--- config.mk ---
export PLATFORM = asap7
export DESIGN_NAME = rmon_ctrl
export DESIGN_NICKNAME = d
export VERILOG_FILES = /design/src/rtl/rmon_ctrl.sv
export SDC_FILE = /design/constraint.sdc
export NUM_CORES = 1
export LEC_CHECK = 0
export BUFFER_PORTS_ARGS = -buffer_cell BUFx4_ASAP7_75t_R
export CAP_MARGIN = 20
export CORE_MARGIN = 1
export CORE_UTILIZATION = 42
export CORNER = TC
export DETAILED_ROUTE_END_ITERATION = 6
export PLACE_DENSITY = 0.66
export SLEW_MARGIN = 20
export SYNTH_ARGS = -nofsm -noshare
export SYNTH_HDL_FRONTEND = slang
export SYNTH_SLANG_ARGS = --single-unit
--- constraint.sdc ---
# times in ps, capacitances in fF
create_clock -name Clk -period 393 [get_ports Clk]
set_input_delay 58.95 -clock Clk [delete_from_list [all_inputs] [get_ports Clk]]
set_output_delay 58.95 -clock Clk [all_outputs]
set_load 2 [all_outputs]
--- src/rtl/rmon_ctrl.sv ---
// -----------------------------------------------------------------------------
// rmon_ctrl -- statistics counter update controller
//
// Owns port A of a 64 x 32-bit counter RAM and serialises three clients onto it:
//   * Rx updater  (entries 0..31)  : read-add-write of a 16-bit increment
//   * Tx updater  (entries 32..63) : read-add-write of a 16-bit increment
//   * CPU clear                    : single-cycle write of zero to any entry
// After reset an optional sweep zeroes all 64 entries before any client is
// served.
//
// Ports
//   Clk            in   clock for all logic
//   Reset          in   synchronous, active-high reset
//   Reg_apply_0    in   Rx request, held until Reg_next_0
//   Reg_addr_0     in   Rx counter index (0..31)
//   Reg_data_0     in   Rx increment
//   Reg_next_0     out  Rx done pulse (the write cycle)
//   Reg_apply_1    in   Tx request, held until Reg_next_1
//   Reg_addr_1     in   Tx counter index (maps to 32..63)
//   Reg_data_1     in   Tx increment
//   Reg_next_1     out  Tx done pulse (the write cycle)
//   CPU_clr_apply  in   CPU clear request, held until CPU_clr_ack
//   CPU_clr_addr   in   entry to zero
//   CPU_clr_ack    out  clear done pulse (the write cycle)
//   Addra          out  RAM port-A address
//   Dina           out  RAM port-A write data
//   Wea            out  RAM port-A write enable
//   Douta          in   RAM port-A read data, one cycle after Addra
//   Init_busy      out  high while the clear sweep runs
// -----------------------------------------------------------------------------
module rmon_ctrl #(
    parameter bit INIT_CLEAR = 1'b1
) (
    input  logic        Clk,
    input  logic        Reset,
    input  logic        Reg_apply_0,
    input  logic [4:0]  Reg_addr_0,
    input  logic [15:0] Reg_data_0,
    output logic        Reg_next_0,
    input  logic        Reg_apply_1,
    input  logic [4:0]  Reg_addr_1,
    input  logic [15:0] Reg_data_1,
    output logic        Reg_next_1,
    input  logic        CPU_clr_apply,
    input  logic [5:0]  CPU_clr_addr,
    output logic        CPU_clr_ack,
    output logic [5:0]  Addra,
    output logic [31:0] Dina,
    output logic        Wea,
    input  logic [31:0] Douta,
    output logic        Init_busy
);

    typedef enum logic [2:0] {
        ST_INIT,
        ST_IDLE,
        ST_RD,
        ST_ADD,
        ST_WR,
        ST_CLR
    } state_t;

    state_t      state_q, state_d;
    logic [5:0]  cnt_q,   cnt_d;    // sweep address
    logic        rr_q,    rr_d;     // 1: Tx has priority on the next tie
    logic        src_q,   src_d;    // 1: the update in flight belongs to Tx
    logic [5:0]  addr_q,  addr_d;   // entry being updated or cleared
    logic [15:0] data_q,  data_d;   // increment being applied
    logic [31:0] sum_q,   sum_d;    // read value plus increment

    logic grant_tx;

    // NOTE: state registers use non-blocking assignments so every register
    // samples the pre-edge value of every other one.
    always_ff @(posedge Clk) begin
        if (Reset) begin
            state_q <= INIT_CLEAR ? ST_INIT : ST_IDLE;
            cnt_q   <= '0;
            rr_q    <= 1'b0;
            src_q   <= 1'b0;
            addr_q  <= '0;
            data_q  <= '0;
            sum_q   <= '0;
        end else begin
            state_q <= state_d;
            cnt_q   <= cnt_d;
            rr_q    <= rr_d;
            src_q   <= src_d;
            addr_q  <= addr_d;
            data_q  <= data_d;
            sum_q   <= sum_d;
        end
    end

    // Next-state logic. Requests are only looked at in IDLE, so a client
    // that raises apply at any other time simply waits with apply held.
    // NOTE: every signal assigned here gets a default first, so no path can
    // leave it unassigned and infer a latch.
    always_comb begin
        state_d  = state_q;
        cnt_d    = cnt_q;
        rr_d     = rr_q;
        src_d    = src_q;
        addr_d   = addr_q;
        data_d   = data_q;
        sum_d    = sum_q;
        grant_tx = 1'b0;

        case (state_q)
            ST_INIT: begin
                cnt_d = cnt_q + 6'd1;
                if (cnt_q == 6'd63) begin
                    state_d = ST_IDLE;
                end
            end
            ST_IDLE: begin
                if (CPU_clr_apply) begin
                    addr_d  = CPU_clr_addr;
                    state_d = ST_CLR;
                end else if (Reg_apply_0 || Reg_apply_1) begin
                    // Tx wins when it is the only requester or when it holds
                    // the round-robin token; the token then passes to the
                    // requester that was not served.
                    grant_tx = Reg_apply_1 && (!Reg_apply_0 || rr_q);
                    src_d    = grant_tx;
                    rr_d     = !grant_tx;
                    addr_d   = grant_tx ? {1'b1, Reg_addr_1} : {1'b0, Reg_addr_0};
                    data_d   = grant_tx ? Reg_data_1 : Reg_data_0;
                    state_d  = ST_RD;
                end
            end
            ST_RD: begin
                state_d = ST_ADD;
            end
            ST_ADD: begin
                // Counters wrap silently at 2^32.
                sum_d   = Douta + {16'h0000, data_q};
                state_d = ST_WR;
            end
            ST_WR: begin
                state_d = ST_IDLE;
            end
            ST_CLR: begin
                state_d = ST_IDLE;
            end
            default: begin
                state_d = ST_IDLE;
            end
        endcase
    end

    // RAM port and handshake outputs are decoded from the current state.
    // They are held at zero while Reset is high so an update interrupted by
    // reset can never issue its write or its done pulse.
    always_comb begin
        Addra       = '0;
        Dina        = '0;
        Wea         = 1'b0;
        Reg_next_0  = 1'b0;
        Reg_next_1  = 1'b0;
        CPU_clr_ack = 1'b0;

        if (!Reset) begin
            case (state_q)
                ST_INIT: begin
                    Addra = cnt_q;
                    Wea   = 1'b1;
                end
                ST_RD, ST_ADD: begin
                    Addra = addr_q;
                end
                ST_WR: begin
                    Addra      = addr_q;
                    Dina       = sum_q;
                    Wea        = 1'b1;
                    Reg_next_0 = !src_q;
                    Reg_next_1 = src_q;
                end
                ST_CLR: begin
                    Addra       = addr_q;
                    Wea         = 1'b1;
                    CPU_clr_ack = 1'b1;
                end
                default: begin
                    Addra = '0;
                end
            endcase
        end
    end

    assign Init_busy = Reset ? INIT_CLEAR : (state_q == ST_INIT);

endmodule

==> results of run 1 <==
[worst max-delay path: cells and delay by family, from the launching register on]
kind	cells	cell delay, ps
buf+inv	2	75
flops	1	80
simple gates	3	87
[layout by cell type, fill, tap and decap left out, types with 5 or more instances in the layout]
| master | n |
|---|---|
| XNOR2x2 | 27 |
| AND2x2 | 50 |
| OAI22x1 | 6 |
| AOI21x1 | 15 |
| OR2x2 | 5 |
| OR3x1 | 22 |
| MAJx2 | 7 |
| NOR2x1 | 47 |
| BUFx4 | 137 |
| AND3x1 | 26 |
| INVx1 | 53 |
| OA211x2 | 46 |
| OA21x2 | 15 |
| AO21x1 | 38 |
| OAI21x1 | 11 |
| DFFHQNx1 | 64 |
| BUFx3 | 21 |
| AOI211x1 | 8 |
| OR4x1 | 6 |
| XOR2x2 | 7 |
| AND4x1 | 16 |
| NAND2x1 | 53 |
[through the flow]
stage | instances | setup WS, ps | hold WS (ps) | area [um2]
2_1_floorplan | 581 | 15.4 | 56.1 | 69.6
3_3_place_gp | 793 | -10.4 | 58.5 | 85.0
3_5_place_dp | 793 | -14.8 | 58.9 | 85.0
4_1_cts | 810 | 13.6 | 28.8 | 86.8
5_1_grt | 810 | 1.82 | 26.4 | 86.8
6_report | 810 | 14.5 | 31.7 | 86.8
[registers in the layout, summed over array words and instances (netlist names)]
signal,cells
addr_q,6
cnt_q,6
data_q,16
rr_q,1
src_q,1
state_q,3
sum_q,32
[kinds of logic after synthesis]
family / share of synthesized area, %
compound gates: 26.1
xor+xnor: 8.84
fa+ha+maj: 1.61
buf+inv: 6.66
flops: 27.2
simple gates: 29.5
[area by class of cell]
| class | count | area share [%] |
|---|---|---|
| clock buffers | 15 | 1.86 |
| clock inverters | 1 | 0.0840 |
| inverters | 54 | 2.74 |
| multi-input cells | 431 | 53.0 |
| flip-flops and latches | 65 | 21.9 |
| well taps | 94 | 3.16 |
| repair buffers | 150 | 17.3 |
[synth_stat cells, drive strengths merged (2+ instances only)]
master / n / area, um2
OA31: 2 / 0.437
MAJ: 7 / 0.919
AO21: 40 / 3.53
NAND2: 53 / 4.64
AOI211: 8 / 1.40
XOR2: 7 / 1.12
OAI22: 6 / 0.875
AOI22: 2 / 0.292
OR3: 22 / 1.92
AND2: 51 / 4.52
OA21: 15 / 1.53
AND3: 26 / 2.27
OA222: 2 / 0.350
AOI21: 15 / 1.75
DFFHQN: 65 / 19.0
OR4: 6 / 0.612
OA211: 46 / 5.37
OR2: 5 / 0.437
BUF: 31 / 2.26
XNOR2: 31 / 5.03
INV: 54 / 2.38
AND4: 17 / 1.75
NOR2: 47 / 4.11
AO221: 4 / 0.583
OAI21: 11 / 1.28
[worst max path at each step]
stage	start	end	slack (ps)	depth (start not counted)
after floorplan	Douta[0]	sum_q[22]	15	12
after global placement	Douta[0]	sum_q[22]	-10	13
after detailed placement	Douta[0]	sum_q[22]	-15	13
after CTS	state_q[0]	Addra[4]	14	6
after global routing	state_q[0]	Addra[4]	2	6
final	state_q[1]	Dina[10]	15	5
[power by group through the flow]
| stage | combinational, mW | sequential (mW) | clock (mW) |
|---|---|---|---|
| after global routing | 0.0713 | 0.197 | 0.152 |
| after detailed placement | 0.0683 | 0.205 | 0 |
| after global placement | 0.0678 | 0.205 | 0 |
| final | 0.0681 | 0.197 | 0.143 |
| after floorplan | 0.0363 | 0.205 | 0 |
| after CTS | 0.0685 | 0.197 | 0.145 |
[layer usage]
layer,vias to the layer above,part of all wire [%],track usage (%)
M7,-,0,0
M6,0,0,0
M5,0,4.9,3.54
M4,72,9.3,3.08
M3,301,44,15.5
M2,2858,42,19.4
M1,2259,-,-
[what timing repair did]
| action | 4_1_cts | 5_1_grt |
|---|---|---|
| hold endpoints to repair | 0 | 0 |
| setup endpoints to repair | 23 | 0 |
| setup buffers | 1 | 0 |
| gates resized for setup | 2 | 0 |
==> flow_summary_export.csv, run 1 <==
group,metric,value,unit
outcome,status,"finished, final reports clean",
critical_path,crit_top_cell,"BUFx4",
pwr,p_sw,0.102,mW
critical_path,r2r-start,"data_q[0]",
global_route,track_usage,8.46,%
synthesis,async_reset_ff_share,0,%
pwr,clkPwrFrac,35.1,%
final_layout,antenna_cells,0,
sta,worstMarginPinSlew,179,ps
global_route,overflow,0,
critical_path,path_cells,"AND3x1, NAND2x1, BUFx4, NOR2x1, BUFx4",
cts,postCtsHoldBufs,0,
sta,slew_violations,0,
global_route,grt_pass1_wl,2470,um
critical_path,path_class,"reg -> out",
critical_path,startpoint_type,"flip-flop",
sta,finalCritPeriodShare,96.3,%
pwr,pwr-share-seq,48.2,%
route,route.detailed.drc,0,
die,die_area,221,um2
global_route,grt_pass1_vias,5273,
critical_path,r2r_slack,21,ps
final_layout,area_growth_syn_to_layout,24.8,%
final_layout,nFillCells,907,
die,start_util,42.8,%
synthesis,ys_ff_latch,65,
sta,rsz0062_at_grt,"false",
cts,numClockSinks,65,
die,die_y,14.9,um
placement,io_buffers,127,
global_route,grt_max_degree,48,
route,drt-vias-per-instance,6.78,
route,avgRoutedWirePerCell,1.85,um
die,core-area,162,um2
critical_path,slowest_delay,80,ps
route,vias,5490,
critical_path,worst-path-max-fanout,22,
synthesis,synth_seq_area_share,27.2,%
pwr,switching_share,24.9,%
critical_path,end_kind,"primary output",
cts,cts_tree,"done",
synthesis,syn_nets,667,
route,ant_nets,0,
hold_path,hp-class,"in -> reg",
hold_path,hold_end,"sum_q[29]",
sta,final_hold_viol_count,0,
run,drv_cap,0,
die,num_rows,47,
synthesis,syn_avg_cell_area,0.120,um2
route,drt-initial-drc-count,134,
pwr,p_int,0.306,mW
critical_path,required,334,ps
route,wl_m3,660,um
critical_path,crit_slowest_cell,"DFFHQNx1",
pwr,p_leak,88.9,nW
critical_path,worstRegToRegCells,11,
route,drt-total-wl,1500,um
cts,htreeDepth,3,
pwr,total_power,0.408,mW
sta,fin_setup_tns,0,ps
sta,fin_skew,3.37,ps
synthesis,ys.flop_type,"DFFHQNx1",
final_layout,multi_input_area,46.0,um2
placement,place.gp.congestion,0.552,
pwr,power_density,4700,nW/um2
critical_path,r2r_end,"sum_q[22]",
cts,clkLatencyLatePin,63,ps
critical_path,arrival,320,ps
route,dr.pass1.iters,4,
placement,hpwlAfterDp,1190,um
sta,slew_headroom,44.0,%
cts,path_clk_slew,22,ps
sta,period_minus_slack,378,ps
final_layout,nets,797,
synthesis,syn-cell-area,69.6,um2
pwr,p_comb_share,16.7,%
synthesis,ys_warn_count,1,
pwr,ir_drop,1440,uV
final_layout,ff_latch_area,19.0,um2
cts,cts_buffers,9,
sta,setup_violations,0,
hold_path,min_from,"Douta[29]",
cts,root_buffer,"BUFx4",
route,m2_length,622,um
final_layout,post-route-util,53.5,%
final_layout,drive_above_1_share,46.9,%
die,io_pins,128,
route,wl_m4,139,um
die,fp.dieW,14.9,um
hold_path,hold_depth,3,
cts,clk_path_buf_depth,2,
synthesis,syn_inst,581,
sta,fmax,2640,MHz
synthesis,ys_types,38,
Note: power is estimated with default switching activity, not from simulation.
==> run 2, diff against run 1 <==
--- a/config.mk
+++ b/config.mk
@@ -7,11 +7,13 @@
 export LEC_CHECK = 0
 export BUFFER_PORTS_ARGS = -buffer_cell BUFx4_ASAP7_75t_R
 export CAP_MARGIN = 20
+export CELL_PAD_IN_SITES_DETAIL_PLACEMENT = 1
+export CELL_PAD_IN_SITES_GLOBAL_PLACEMENT = 1
 export CORE_MARGIN = 1
 export CORE_UTILIZATION = 42
 export CORNER = TC
 export DETAILED_ROUTE_END_ITERATION = 6
-export PLACE_DENSITY = 0.66
+export PLACE_DENSITY = 0.86
 export SLEW_MARGIN = 20
 export SYNTH_ARGS = -nofsm -noshare
 export SYNTH_HDL_FRONTEND = slang
==> flow_summary_export.csv, run 2 (synthesis results as in run 1) <==
group,metric,value,unit
pwr,switching_share,22.8,%
placement,hpwlAfterDp,1330,um
final_layout,largest-register,"sum_q",
route,drt-initial-drc-count,91,
route,routed.top_layer,"M5",
pwr,p_leak,90.5,nW
route,avgRoutedWirePerCell,2.06,um
die,core-area,162,um2
critical_path,startpoint_type,"flip-flop",
final_layout,final_cell_area,87.7,um2
route,drt-total-wl,1670,um
critical_path,path_class,"reg -> out",
cts,root_buffer,"BUFx4",
route,m2_length,657,um
cts,clk_path_buf_depth,2,
sta,finalHoldWorstSlack,31.1,ps
final_layout,drive_above_1_share,47.1,%
final_layout,nFillCells,1186,
final_layout,final_common_cell,"BUFx4",
sta,rsz0062_at_grt,"false",
sta,period_minus_slack,377,ps
die,num_rows,47,
cts,cts_buffers,9,
final_layout,layout_common_cells,"BUFx4, DFFHQNx1, INVx1, NAND2x1, AND2x2",
critical_path,arrival,318,ps
die,start_util,42.8,%
placement,io_buffers,127,
die,fp.dieW,14.9,um
final_layout,stdcell_count,808,
global_route,overflow,0,
die,die_area,221,um2
die,die_y,14.9,um
sta,finalCritPeriodShare,95.9,%
final_layout,largest_reg_flops,32,
pwr,power_density,5540,nW/um2
critical_path,r2r-start,"data_q[0]",
route,wl_m4,122,um
final_layout,nets,795,
pwr,pwr-share-seq,40.5,%
pwr,ir_drop,1950,uV
global_route,track_usage,9.36,%
pwr,p_sw,0.111,mW
final_layout,antenna_cells,0,
sta,fin_skew,4.59,ps
pwr,clkPwrFrac,45.4,%
route,route.detailed.drc,0,
hold_path,hp-class,"in -> reg",
pwr,p_int,0.375,mW
cts,cts_tree,"done",
sta,slew_violations,0,
global_route,grt_pass1_vias,5726,
placement,place.gp.congestion,0.556,
route,vias,5590,
sta,worstMarginPinSlew,180,ps
sta,setup_violations,0,
final_layout,area_growth_syn_to_layout,26.1,%
critical_path,required,334,ps
cts,htreeDepth,3,
cts,numClockSinks,65,
hold_path,min_from,"Douta[29]",
cts,postCtsHoldBufs,0,
placement,place_inst,791,
pwr,p_comb_share,14.2,%
final_layout,reg.largest.list,"sum_q (32), data_q (16)",
placement,dpl_cell_area,84.8,um2
run,drv_cap,0,
sta,slew_headroom,43.6,%
sta,fmax,2650,MHz
critical_path,worst-path-max-fanout,9,
route,drt-vias-per-instance,6.92,
critical_path,crit_path_start,"state_q[0]",
route,wl_m3,815,um
route,ant_nets,0,
outcome,status,"finished, final reports clean",
cts,clkLatencyLatePin,65,ps
critical_path,end_kind,"primary output",
global_route,grt_pass1_wl,2710,um
die,io_pins,128,
cts,path_clk_slew,23,ps
route,dr.pass1.iters,4,
global_route,grt_max_degree,48,
sta,final_hold_viol_count,0,
[run 2: critical path: stages, from the launching register on]
cell and delay [ps]:
DFFHQNx2 76, INVx1 36, OR3x1 43, BUFx3 31
OAI22x1 16, AND2x2 24, BUFx4 25
[run 2: metal layers]
| layer | global-route usage [%] | up-vias |
|---|---|---|
| M7 | 0 | - |
| M6 | 0 | 0 |
| M5 | 3.30 | 0 |
| M4 | 3.07 | 71 |
| M3 | 18.9 | 273 |
| M2 | 20.2 | 2987 |
| M1 | - | 2259 |
[run 2: final timing paths]
| check | slack [ps] | depth (start not counted) | end |
|---|---|---|---|
| worst min register to register | 62 | 1 | addr_q[5] |
| worst min-delay path | 31 | 3 | sum_q[29] |
| worst max-delay path | 16 | 6 | Addra[1] |
| worst max register to register | 17 | 11 | sum_q[22] |
[run 2: cell type report]
class	instances	area [um2]	share of cell area (%)
clock buffer	14	2.64	3.01
clock inverter	2	0.175	0.199
inverter	54	2.38	2.71
multi-input combinational	431	46.0	52.4
sequential	65	19.0	21.6
tap	94	2.74	3.12
timing repair buffer	148	14.8	16.9
[run 2: power groups by stage]
| stage | Sequential [mW] | Clock (mW) | Combinational, mW |
|---|---|---|---|
| 2_1_floorplan | 0.205 | 0 | 0.0363 |
| 3_3_place_gp | 0.205 | 0 | 0.0677 |
| 3_5_place_dp | 0.205 | 0 | 0.0689 |
| 4_1_cts | 0.197 | 0.223 | 0.0692 |
| 5_1_grt | 0.197 | 0.230 | 0.0721 |
| 6_report | 0.197 | 0.220 | 0.0689 |
[run 2: what timing repair did]
item	4_1_cts	5_1_grt
resized for setup	5	0
setup buffers	0	1
setup endpoints to repair	24	22
[run 2: stage by stage]
stage	power, mW	setup WS [ps]	TNS, ps	util [%]
6_report	0.486	16.1	0	54.0
5_1_grt	0.499	1.64	0	54.0
4_1_cts	0.488	6.81	0	54.0
3_5_place_dp	0.274	-14.9	-85.9	52.2
3_3_place_gp	0.273	-10.1	-43.4	52.2
2_1_floorplan	0.241	15.4	0	-
